--- src/rtl/mac_feed_sequencer_pkg.sv ---
// Shared definitions for the MAC feed sequencer: fixed-point operand types,
// array geometry and the sequencer state encoding.
package mac_feed_sequencer_pkg;

  localparam int NU_COUNT = 4;
  localparam int Q_INT    = 8;
  localparam int Q_FRAC   = 8;
  localparam int Q_W      = Q_INT + Q_FRAC;
  localparam int ADDR_W   = 10;

  typedef logic [Q_INT-1:-Q_FRAC] fixed_t;
  typedef fixed_t [NU_COUNT-1:0]  fixed_vec_t;

  typedef enum logic [1:0] {
    IDLE,
    CLEAR,
    STREAM,
    DONE
  } seq_state_t;

endpackage

--- src/rtl/mac_feed_sequencer.sv ---
// Operand producer for the MAC array. It clears the accumulators, then streams
// in_len activations (broadcast) together with one weight row per element
// from two synchronous RAMs, using valid/ready flow control. The RAM output
// is presented directly on the cycle it arrives and captured into a hold
// register so the beat stays stable while the array stalls.
module mac_feed_sequencer
  import mac_feed_sequencer_pkg::*;
(
  input  logic                    clk,
  input  logic                    reset,
  input  logic                    start,
  input  logic [ADDR_W-1:0]       in_len,
  input  logic [ADDR_W-1:0]       x_base,
  input  logic [ADDR_W-1:0]       w_base,
  output logic                    x_rd_en,
  output logic [ADDR_W-1:0]       x_rd_addr,
  input  logic [Q_W-1:0]          x_rd_data,
  output logic                    w_rd_en,
  output logic [ADDR_W-1:0]       w_rd_addr,
  input  logic [NU_COUNT*Q_W-1:0] w_rd_data,
  output logic                    mac_clr,
  output logic                    mac_valid,
  input  logic                    mac_ready,
  output logic [Q_W-1:0]          mac_x,
  output logic [NU_COUNT*Q_W-1:0] mac_w,
  output logic                    mac_last,
  output logic                    busy,
  output logic                    done
);

  seq_state_t        state;
  logic [ADDR_W-1:0] len_q;
  logic [ADDR_W-1:0] x_base_q;
  logic [ADDR_W-1:0] w_base_q;
  logic [ADDR_W-1:0] issue_cnt;
  logic [ADDR_W-1:0] accept_cnt;
  logic              fresh_q;
  fixed_t            x_hold;
  fixed_vec_t        w_hold;
  logic              rd_en;
  logic              accept;

  // Read issue only when the output stage frees up this cycle, plus operand muxing between fresh RAM data and the held beat
  always_comb begin
    rd_en     = (state == STREAM) && (issue_cnt < len_q) && (!mac_valid || mac_ready);
    accept    = mac_valid && mac_ready;
    mac_last  = mac_valid && (accept_cnt == len_q - ADDR_W'(1));
    x_rd_en   = rd_en;
    w_rd_en   = rd_en;
    x_rd_addr = '0;
    w_rd_addr = '0;
    if (rd_en) begin
      x_rd_addr = x_base_q + issue_cnt;
      w_rd_addr = w_base_q + issue_cnt;
    end
    mac_x = fresh_q ? x_rd_data : x_hold;
    mac_w = fresh_q ? w_rd_data : w_hold;
  end

  // Sequencer state, counters, valid flag and registered control pulses
  always_ff @(posedge clk) begin
    if (!reset) begin
      state      <= IDLE;
      len_q      <= '0;
      x_base_q   <= '0;
      w_base_q   <= '0;
      issue_cnt  <= '0;
      accept_cnt <= '0;
      fresh_q    <= 1'b0;
      x_hold     <= '0;
      w_hold     <= '0;
      mac_valid  <= 1'b0;
      mac_clr    <= 1'b0;
      busy       <= 1'b0;
      done       <= 1'b0;
    end else begin
      mac_clr <= 1'b0;
      done    <= 1'b0;
      fresh_q <= rd_en;

      if (fresh_q) begin
        x_hold <= x_rd_data;
        w_hold <= w_rd_data;
      end

      if (rd_en) begin
        mac_valid <= 1'b1;
        issue_cnt <= issue_cnt + ADDR_W'(1);
      end else if (accept) begin
        mac_valid <= 1'b0;
      end

      if (accept) begin
        accept_cnt <= accept_cnt + ADDR_W'(1);
      end

      case (state)
        IDLE: begin
          if (start) begin
            if (in_len != '0) begin
              state      <= CLEAR;
              len_q      <= in_len;
              x_base_q   <= x_base;
              w_base_q   <= w_base;
              issue_cnt  <= '0;
              accept_cnt <= '0;
              mac_clr    <= 1'b1;
              busy       <= 1'b1;
            end else begin
              state <= DONE;
              done  <= 1'b1;
            end
          end
        end
        CLEAR: begin
          state <= STREAM;
        end
        STREAM: begin
          if (accept && mac_last) begin
            state <= DONE;
            busy  <= 1'b0;
            done  <= 1'b1;
          end
        end
        DONE: begin
          state <= IDLE;
        end
        default: begin
          state <= IDLE;
        end
      endcase
    end
  end

endmodule

--- config.mk ---
export PLATFORM = asap7
export DESIGN_NAME = mac_feed_sequencer
export DESIGN_NICKNAME = d
export VERILOG_FILES = /design/src/rtl/mac_feed_sequencer_pkg.sv /design/src/rtl/mac_feed_sequencer.sv
export SDC_FILE = /design/constraint.sdc
export NUM_CORES = 1
export LEC_CHECK = 0
export ABC_AREA = 1
export BUFFER_PORTS_ARGS = -buffer_cell BUFx4_ASAP7_75t_R
export CAP_MARGIN = 5
export CELL_PAD_IN_SITES_DETAIL_PLACEMENT = 0
export CELL_PAD_IN_SITES_GLOBAL_PLACEMENT = 1
export CORE_ASPECT_RATIO = 0.8
export CORE_MARGIN = 1.2
export CORE_UTILIZATION = 45
export CORNER = TC
export DETAILED_ROUTE_END_ITERATION = 16
export PLACE_DENSITY = 0.84
export SLEW_MARGIN = 20
export SYNTH_ARGS = -nofsm -noshare
export SYNTH_HDL_FRONTEND = slang
export SYNTH_SLANG_ARGS = --single-unit
--- constraint.sdc ---
# times in ps, capacitances in fF
create_clock -name clk -period 895 [get_ports clk]
set_clock_uncertainty 15 [all_clocks]
set_input_delay 44.75 -clock clk [delete_from_list [all_inputs] [get_ports clk]]
set_output_delay 44.75 -clock clk [all_outputs]
set_load 0.5 [all_outputs]
# Yosys cells after proc, flatten, opt, wreduce, memory -nomap -nowiden
# Cells that the tools add are included.
# op_classes
add_sub_neg,5
n_reduce_logical,15
eq_ne,7
mux,27
magnitude_cmp,1
# ops
operator,count
10-bit two-way mux,10
64-bit two-way mux,1
"10-bit by 1-bit adder with 10-bit output, second input constant",2
10-bit adder,2
16-bit two-way mux,1
10-bit == test,1
10-bit < comparator,1
10-bit nonzero test,1
"10-bit by 1-bit subtractor with 10-bit output, second input constant",1
1-bit two-way mux,9
2-bit one-hot mux with 4 select lines,1
2-bit two-way mux,3
3-bit AND reduction,2
1-bit logical AND,5
"2-bit == test, second input constant",2
"2-bit inequality test, second input constant",2
1-bit one-hot mux with 2 select lines,2
4-bit AND reduction,1
2-bit nonzero test,2
"2-bit by 1-bit == test with 1-bit output, second input constant",1
2-bit logical NOT,1
"2-bit by 1-bit inequality test with 1-bit output, second input constant",1
2-bit AND reduction,1
1-bit logical NOT,1
1-bit logical OR,1
# word_totals
regBits,137
wordCells,71

# Depth between registers and ports, before layout
# Gate-level depths: netlist (run 1).
# logic_depth
ltp_word,7
ltp_mapped,14
ltp_nobuf,12

# Least setup slack after synthesis (run 1)
# No wires, ideal clock.
# synth_path
path_type,register -> output
start,register issue_cnt[1]
end,output port w_rd_addr[8]
setup_slack_ps,486.7
arrival_time_ps,348.5
required_time_ps,835.2
stages_incl_launch_ff,12
cell_sequence,DFFHQNx1 -> INVx1 -> AO21x1 -> AO21x2 -> FAx1 -> NOR2x1 -> OR3x1 -> OA21x2 -> NAND2x1 -> AO22x1 -> XOR2x2 -> NOR2x1
# synth_via
elab_chain_cells,4
elab_cells_between_ends,5
classes_between,add/sub: 1; order compare: 1; mux: 1; reduce/logical: 2
# synth_lines
item,line_no,source
from (decl),mac_feed_sequencer.sv:35,logic [ADDR_W-1:0] issue_cnt;
from (signal assigned),mac_feed_sequencer.sv:88,issue_cnt <= issue_cnt + ADDR_W'(1);
10-bit < comparator,mac_feed_sequencer.sv:45,rd_en = (state == STREAM) && (issue_cnt < len_q) && (!mac_valid || mac_ready);
1-bit logical AND (2 in series),mac_feed_sequencer.sv:45,
10-bit two-way mux *,mac_feed_sequencer.sv:52,if (rd_en) begin
to (decl),mac_feed_sequencer.sv:19,"output logic [ADDR_W-1:0] w_rd_addr,"
# Mark *: on every way between the ends. The rest lies on a longest branch, timed or not.

# Worst setup path after layout (run 1)
# Same ends and word-level chain as after synthesis.

==> results.json, run 1 <==
{
  "timing.fmax_mhz": 1800,
  "pwr-share-comb_pct": 22.9,
  "p_leak_nw": 155,
  "drv_slew": 0,
  "syn_nets": 962,
  "ir_worst_vdd_v": 0.00179,
  "initial_core_util_pct": 46.4,
  "fill_cells": 1170,
  "status": "finished, final reports clean",
  "powerDensity_mw_per_mm2": 3550,
  "clkSinkCount": 137,
  "cts_buffer_depth": 2,
  "cp_top_family": "compound AO/OA/AOI/OAI gates",
  "syn-cell-area_sq_um": 108,
  "final_common_cell": "BUFx4",
  "drtIter0Drc": 193,
  "critical_path_class": "reg2out",
  "cts_tree": "done",
  "critical_path.endpoint_type": "primary output",
  "htreeDepth": 4,
  "slowest_delay_ps": 92,
  "layout-drive-gt1-share_pct": 55.3,
  "crit_fanout": 7,
  "clkTransAtPathRegs_ps": 18,
  "cp_num_cells": 12,
  "worstPathArrival_ps": 495,
  "finalSetupTns_ps": 0,
  "cts_setup_buffers": 0,
  "drv_cap": 0,
  "reg2reg_from": "issue_cnt[8]",
  "area_growth_pct": 36.0,
  "ioPinCount": 221,
  "cts_buffers": 17,
  "worstPathRequired_ps": 835,
  "drc": 0,
  "hp-class": "in2reg",
  "setup_viol": 0,
  "ys.flop_type": "DFFHQNx1",
  "ctsRootBufferMaster": "BUFx4",
  "grt_pass1_wl_um": 3950,
  "ys_ff_latch": 137,
  "routed_wl_um": 2560,
  "timing.slew.headroom_pct": 34.1,
  "place_congestion": 0.569,
  "antennaDiodeCount": 0,
  "final_hold_viol_count": 0,
  "cp-endpoint": "w_rd_addr[8]",
  "async_flop_share_pct": 0,
  "synth_warnings": 1,
  "vias_per_cell": 6.35,
  "p_sw_share_pct": 27.7,
  "rsz0062_at_grt": "false",
  "dr_total_vias": 8213,
  "critPathLaunch": "issue_cnt[1]",
  "die_w_um": 19.7,
  "p_int_mw": 0.376,
  "layout_common_cells": "BUFx4 (221), BUFx2 (144), DFFHQNx1 (136), NAND2x1 (126), AND2x2 (96)",
  "tightest_slew_ps": 211,
  "io_buffers": 220,
  "die_h_um": 16.2,
  "critPathLaunchType": "flop",
  "worstPathCellList": "INVx1 -> AO21x1 -> AO21x2 -> FAx1 -> NOR2x1 -> OR3x1 -> OA21x2 -> NAND2x1 -> AO22x1 -> XOR2x2 -> NOR2x1 -> BUFx4",
  "crit_top_cell": "NOR2x1",
  "syn-instance-count": 844,
  "reg2reg_slack_ps": 501,
  "rows": 50,
  "grt_pass1_vias": 7671,
  "post-dp-hpwl_um": 1900,
  "die_area_sq_um": 320,
  "post_drt_wl_per_cell_um": 1.98,
  "r2r_end": "issue_cnt[4]",
  "min_period_ps": 555,
  "fin_nets": 1298,
  "core_sq_um": 233,
  "ys_seq_area_share_pct": 37.0,
  "critical_path_buf_inv_count": 2,
  "holdCritStartpoint": "x_base[7]",
  "overflow": 0,
  "seq_power_share_pct": 39.5,
  "drtPass1Iterations": 4,
  "p_sw_mw": 0.144,
  "pwr-share-clk_pct": 37.6,
  "grt_usage_pct": 9.69,
  "grt_max_degree": 161,
  "critPathSlowestCell": "DFFHQNx1",
  "ys_types": 38,
  "synth_area_per_cell_sq_um": 0.128,
  "reg2reg_depth": 13,
  "insertion_delay_ps": 84,
  "post-route-period-util_pct": 62.0,
  "ant_nets": 0,
  "power.total_mw": 0.520
}
per-stage QoR:
stage | instance area (sq um) | hold WS, ps | util, % | cells | worst slack (ps)
2_1_floorplan | 108 | 36.4 | - | 844 | 487
4_1_cts | 145 | 0.203 | 62.5 | 1288 | 267
3_5_place_dp | 129 | 39.5 | 55.5 | 1114 | 360
6_report | 147 | 8.00 | 63.1 | 1293 | 340
3_3_place_gp | 129 | 38.7 | 55.5 | 1114 | 363
5_1_grt | 147 | 2.13 | 63.1 | 1293 | 318
worst reg2reg max path, stage by stage, from the launching register on:
cell and delay, ps:
DFFHQNx1 86, INVx2 27, NAND2x1 21, OAI21x1 17, NOR2x1 19, NAND2x1 15, NOR2x1 14, NAND2x1 11
NAND3x1 23, NOR2x1 40, BUFx6f 37, NAND2x2 21, NOR2x2 14, OA21x2 27
power by group through the flow:
stage	Clock, mW	Combinational [mW]	Sequential, mW
finish	0.195	0.119	0.205
floorplan	0	0.0729	0.210
CTS	0.198	0.119	0.206
global placement	0	0.108	0.212
global route	0.203	0.125	0.206
detailed placement	0	0.108	0.212
synth_stat cells (2+ instances only):
master / count / area, sq um
AO22x1: 23 / 3.02
OR4x1: 5 / 0.510
NOR3x1: 6 / 0.962
OA21x2: 86 / 8.78
AND3x1: 21 / 1.84
INVx1: 80 / 3.50
AO21x1: 23 / 2.01
NOR2x2: 8 / 1.17
AO22x2: 10 / 1.46
NAND2x1: 126 / 11.0
INVx2: 4 / 0.233
AND4x1: 3 / 0.306
AND3x4: 2 / 0.408
XNOR2x2: 6 / 0.962
OAI21x1: 16 / 1.87
XOR2x2: 23 / 3.69
NAND2x2: 6 / 0.875
BUFx3: 8 / 0.700
MAJx2: 4 / 0.525
OR2x2: 7 / 0.612
AOI22x1: 2 / 0.292
DFFHQNx1: 137 / 39.9
NAND3x1: 16 / 2.57
BUFx2: 36 / 2.62
FAx1: 4 / 0.816
AND2x4: 2 / 0.292
AOI21x1: 14 / 1.63
OR3x1: 3 / 0.262
BUFx6f: 7 / 1.02
NOR2x1: 53 / 4.64
AND2x2: 96 / 8.40
layout make-up:
class / count / area [sq um] / share of cell area [%]
clock inverter: 12 / 1.69 / 1.15
clock buffer: 20 / 4.32 / 2.94
multi-input combinational: 570 / 59.6 / 40.7
sequential: 137 / 40.0 / 27.3
tap: 100 / 2.92 / 1.99
timing repair buffer: 369 / 34.3 / 23.4
inverter: 85 / 3.82 / 2.61
routing by layer:
metal | vias to the layer above | wire length [um] | GRT usage [%]
M7 | - | 0 | 0
M6 | 0 | 0 | 0
M5 | 0 | 128 | 3.12
M4 | 154 | 193 | 2.74
M3 | 412 | 1160 | 18.4
M2 | 4299 | 1080 | 23.1
M1 | 3348 | - | -
sequential cells by signal, summed over array words and instances, names as in the netlist:
signal and count:
w_hold 64, fresh_q 1, state 2, busy 1, mac_clr 1, len_q 10
mac_valid 1, w_base_q 10, done 1, accept_cnt 10, x_base_q 10, issue_cnt 10
x_hold 16
timing repair:
action,4_1_cts,5_1_grt
resized for setup,0,0
hold buffers,142,1
hold endpoints to repair,113,1
logic make-up (layout without fill, tap and decap cells):
| kind of cell | after synthesis | count (layout) | share of synthesized area, % |
|---|---|---|---|
| DFF | 137 | 137 | 37.0 |
| xor gates and xnor gates | 31 | 31 | 4.64 |
| and+or+nand+nor | 355 | 355 | 31.5 |
| AOI/OAI and AO/OA | 176 | 176 | 17.9 |
| adders and majority gates | 8 | 8 | 1.24 |
| buffers and inverters | 137 | 486 | 7.67 |
worst min path at each step:
| stage | cells past startpoint | slack [ps] | end |
|---|---|---|---|
| final | 4 | 8 | x_base_q[7] |
| after global routing | 4 | 2 | x_base_q[7] |
| after CTS | 4 | 0.2 | issue_cnt[8] |
| after detailed placement | 1 | 40 | busy |
| after global placement | 1 | 39 | busy |
| after floorplan | 1 | 36 | busy |
No activity file was read; power rests on OpenSTA's default activity.
==> run 2: changes to the inputs <==
--- a/config.mk
+++ b/config.mk
@@ -5,17 +5,17 @@
 export SDC_FILE = /design/constraint.sdc
 export NUM_CORES = 1
 export LEC_CHECK = 0
-export ABC_AREA = 1
+export ABC_AREA = 0
 export BUFFER_PORTS_ARGS = -buffer_cell BUFx4_ASAP7_75t_R
 export CAP_MARGIN = 5
 export CELL_PAD_IN_SITES_DETAIL_PLACEMENT = 0
 export CELL_PAD_IN_SITES_GLOBAL_PLACEMENT = 1
 export CORE_ASPECT_RATIO = 0.8
 export CORE_MARGIN = 1.2
-export CORE_UTILIZATION = 45
+export CORE_UTILIZATION = 38
 export CORNER = TC
 export DETAILED_ROUTE_END_ITERATION = 16
-export PLACE_DENSITY = 0.84
+export PLACE_DENSITY = 0.76
 export SLEW_MARGIN = 20
 export SYNTH_ARGS = -nofsm -noshare
 export SYNTH_HDL_FRONTEND = slang
==> constraint.sdc (replaced) <==
# times in ps, capacitances in fF
create_clock -name clk -period 480 [get_ports clk]
set_clock_uncertainty 15 [all_clocks]
set_input_delay 24 -clock clk [delete_from_list [all_inputs] [get_ports clk]]
set_output_delay 24 -clock clk [all_outputs]
set_load 0.5 [all_outputs]
==> run 2 against run 1 <==
Net effect: the run now ends with negative setup slack unresolved; synthesized area shrank 2.8%; synthesized cell count shrank 7.1%; global-route usage shrank 1.1 points; non-clock buffer count grew 181; combinational power grew 87%; clock power grew 92%; sequential power grew 85%; critical endpoint is now x_rd_addr[8]; highest routed layer unchanged.
==> results.json, run 2 <==
{
  "die_h_um": 17.3,
  "area_growth_pct": 50.3,
  "largest-register": "w_hold",
  "antennaDiodeCount": 0,
  "synth.largest_area_cell": "DFFHQNx1",
  "critPathSlowestCell": "DFFHQNx1",
  "min_period_ps": 495,
  "cp_top_family": "adder cells",
  "holdWs_ps": 1.99,
  "drv_cap": 0,
  "reg2reg_slack_ps": 90,
  "p_leak_nw": 170,
  "htreeDepth": 4,
  "powerDensity_mw_per_mm2": 6200,
  "largest_reg_flops": 64,
  "finalSetupTns_ps": -23.6,
  "ys_ff_latch": 137,
  "critical_path_class": "reg2out",
  "largestRegisters": "w_hold x64, x_hold x16",
  "insertion_delay_ps": 89,
  "post_drt_wl_per_cell_um": 1.88,
  "final-seq-area_sq_um": 40.0,
  "cts_tree": "done",
  "overflow": 0,
  "grt_pass1_wl_um": 4040,
  "syn-instance-count": 784,
  "setup_ws_ps": -14.7,
  "cts_buffers": 17,
  "critical_path.endpoint_type": "primary output",
  "post-dp-hpwl_um": 1840,
  "ctsRootBufferMaster": "BUFx4",
  "layout-drive-gt1-share_pct": 63.0,
  "wl_m2_um": 1130,
  "hold-path-endpoint": "x_hold[7]",
  "grt_max_degree": 80,
  "dr_total_vias": 8957,
  "drtPass1Iterations": 4,
  "timing.slew.headroom_pct": 47.2,
  "wl_m3_um": 1160,
  "clkTransAtPathRegs_ps": 21,
  "async_flop_share_pct": 0,
  "worstPathCellList": "BUFx3 -> OA22x2 -> OAI22x1 -> NAND2x1 -> INVx1 -> FAx1 -> MAJx2 -> MAJx2 -> MAJx2 -> MAJx2 -> XNOR2x2 -> AND2x4 -> BUFx6f",
  "post-route-period-util_pct": 103,
  "violations": "negative setup slack",
  "core_sq_um": 270,
  "io_buffers": 220,
  "routed_wl_um": 2660,
  "die_area_sq_um": 362,
  "ant_nets": 0,
  "final_hold_viol_count": 0,
  "layout_common_cells": "BUFx2 (298), BUFx4 (219), DFFHQNx1 (136), NAND2x1 (123), AND2x2 (106)",
  "holdCritStartpoint": "x_rd_data[7]",
  "reg2reg_from": "len_q[2]",
  "netlist_top_cells_area": "DFFHQNx1 (38%), NAND2x1 (10%), OAI21x1 (9.7%), AND2x2 (8.9%), XNOR2x2 (5.0%)",
  "rsz0062_at_grt": "true",
  "ys_types": 41,
  "place_congestion": 0.555,
  "critPathLaunchType": "flop",
  "multi_input_area_sq_um": 58.5,
  "worstPathRequired_ps": 441,
  "ys.flop_type": "DFFHQNx1",
  "reg2reg_depth": 8,
  "setup_viol": 2,
  "drtIter0Drc": 168,
  "grt_pass1_vias": 7882,
  "cts_buffer_depth": 2,
  "tightest_slew_ps": 169,
  "synth_area_per_cell_sq_um": 0.134,
  "yosysMostFrequentCell": "DFFHQNx1",
  "drv_slew": 0,
  "synth_top_cell_area_share_pct": 38.1,
  "final_common_cell": "BUFx2",
  "drc": 0,
  "holdPathStages": 6,
  "yosys-top-cells-count": "DFFHQNx1 (137), NAND2x1 (123), AND2x2 (107)",
  "grt_usage_pct": 8.63,
  "clkSinkCount": 137,
  "dr_wl_m4_um": 280,
  "fin_nets": 1412,
  "fill_cells": 1334,
  "critical_path_buf_inv_count": 3,
  "ioPinCount": 221,
  "die_w_um": 21.0,
  "initial_core_util_pct": 38.8,
  "synth_warnings": 1,
  "status": "complete, but fails checks",
  "rows": 54,
  "r2r_end": "state[0]",
  "syn-cell-area_sq_um": 105,
  "ir_worst_vdd_v": 0.00229,
  "crit_fanout": 3,
  "timing.fmax_mhz": 2020,
  "vias_per_cell": 6.33,
  "worstPathArrival_ps": 456,
  "hp-class": "in2reg",
  "slowest_delay_ps": 59,
  "syn_nets": 902,
  "ys_seq_area_share_pct": 38.1,
  "crit_top_cell": "MAJx2"
}
## run 2: area by class of cell
class                      instances  share of cell area [%]
clock buffer                      18                    2.41
timing repair buffer             550                    30.0
sequential                       137                    25.4
clock inverter                    14                    1.95
multi-input combinational        551                    37.1
tap                              108                    2.00
inverter                          37                    1.12
## run 2: kinds of logic (layout without fill, tap and decap cells)
group                    Yosys count  in the layout  synth area share [%]
adder cells (fa/ha/maj)           19             19                  2.66
flip-flops                       137            137                  38.1
AND/OR/NAND/NOR                  302            302                  25.6
buffers and inverters             96            619                  6.14
AO/OA/AOI/OAI                    183            183                  20.2
XOR/XNOR                          47             47                  7.22
## run 2: per-stage QoR
step | total power, mW | cells | cell area (sq um) | setup WS [ps] | util (%)
final | 0.978 | 1415 | 158 | -14.7 | 58.4
after global routing | 1.00 | 1415 | 158 | -30.6 | 58.4
after CTS | 0.971 | 1334 | 152 | -21.7 | 56.1
after detailed placement | 0.568 | 1069 | 127 | 50.8 | 47.2
after global placement | 0.568 | 1069 | 127 | 52.5 | 47.2
after floorplan | 0.505 | 784 | 105 | 45.9 | -
## run 2: per-layer routing
metal | up-vias | GRT usage [%] | part of all wire (%)
M1 | 3610 | - | -
M2 | 4712 | 21.6 | 43
M3 | 514 | 15.4 | 43
M4 | 121 | 3.05 | 11
M5 | 0 | 2.44 | 3.5
M6 | 0 | 0 | 0
M7 | - | 0 | 0
## run 2: how the worst max path moves through the flow
stage,start,to,slack (ps),depth (start not counted)
after floorplan,issue_cnt[1],w_rd_addr[8],46,12
after global placement,w_base_q[1],w_rd_addr[8],53,12
after detailed placement,issue_cnt[0],w_rd_addr[8],51,12
after CTS,issue_cnt[1],x_rd_addr[8],-22,13
after global routing,issue_cnt[1],x_rd_addr[8],-31,13
final,issue_cnt[1],x_rd_addr[8],-15,13
## run 2: power by group
part           leakage, nW  switching, mW  internal (mW)
combinational          131         0.0866          0.136
clock                 8.40          0.183          0.192
sequential            30.4         0.0169          0.362
total                  170          0.287          0.691
## run 2: what timing repair did
action,CTS,global route
gates resized for setup,6,3
cloned,0,0
pin swaps,8,7
setup endpoints to repair,2,17
setup buffers,9,7
hold buffers,224,74
endpoints found under the hold margin,116,43
## run 2: worst register-to-register path: cells and delay by family (launching register included)
kind	cells	stage delay (ps)
and+or+nand+nor	5	216
DFF	1	71
buffers and inverters	1	21
xor gates and xnor gates	1	36
AOI/OAI and AO/OA	1	15
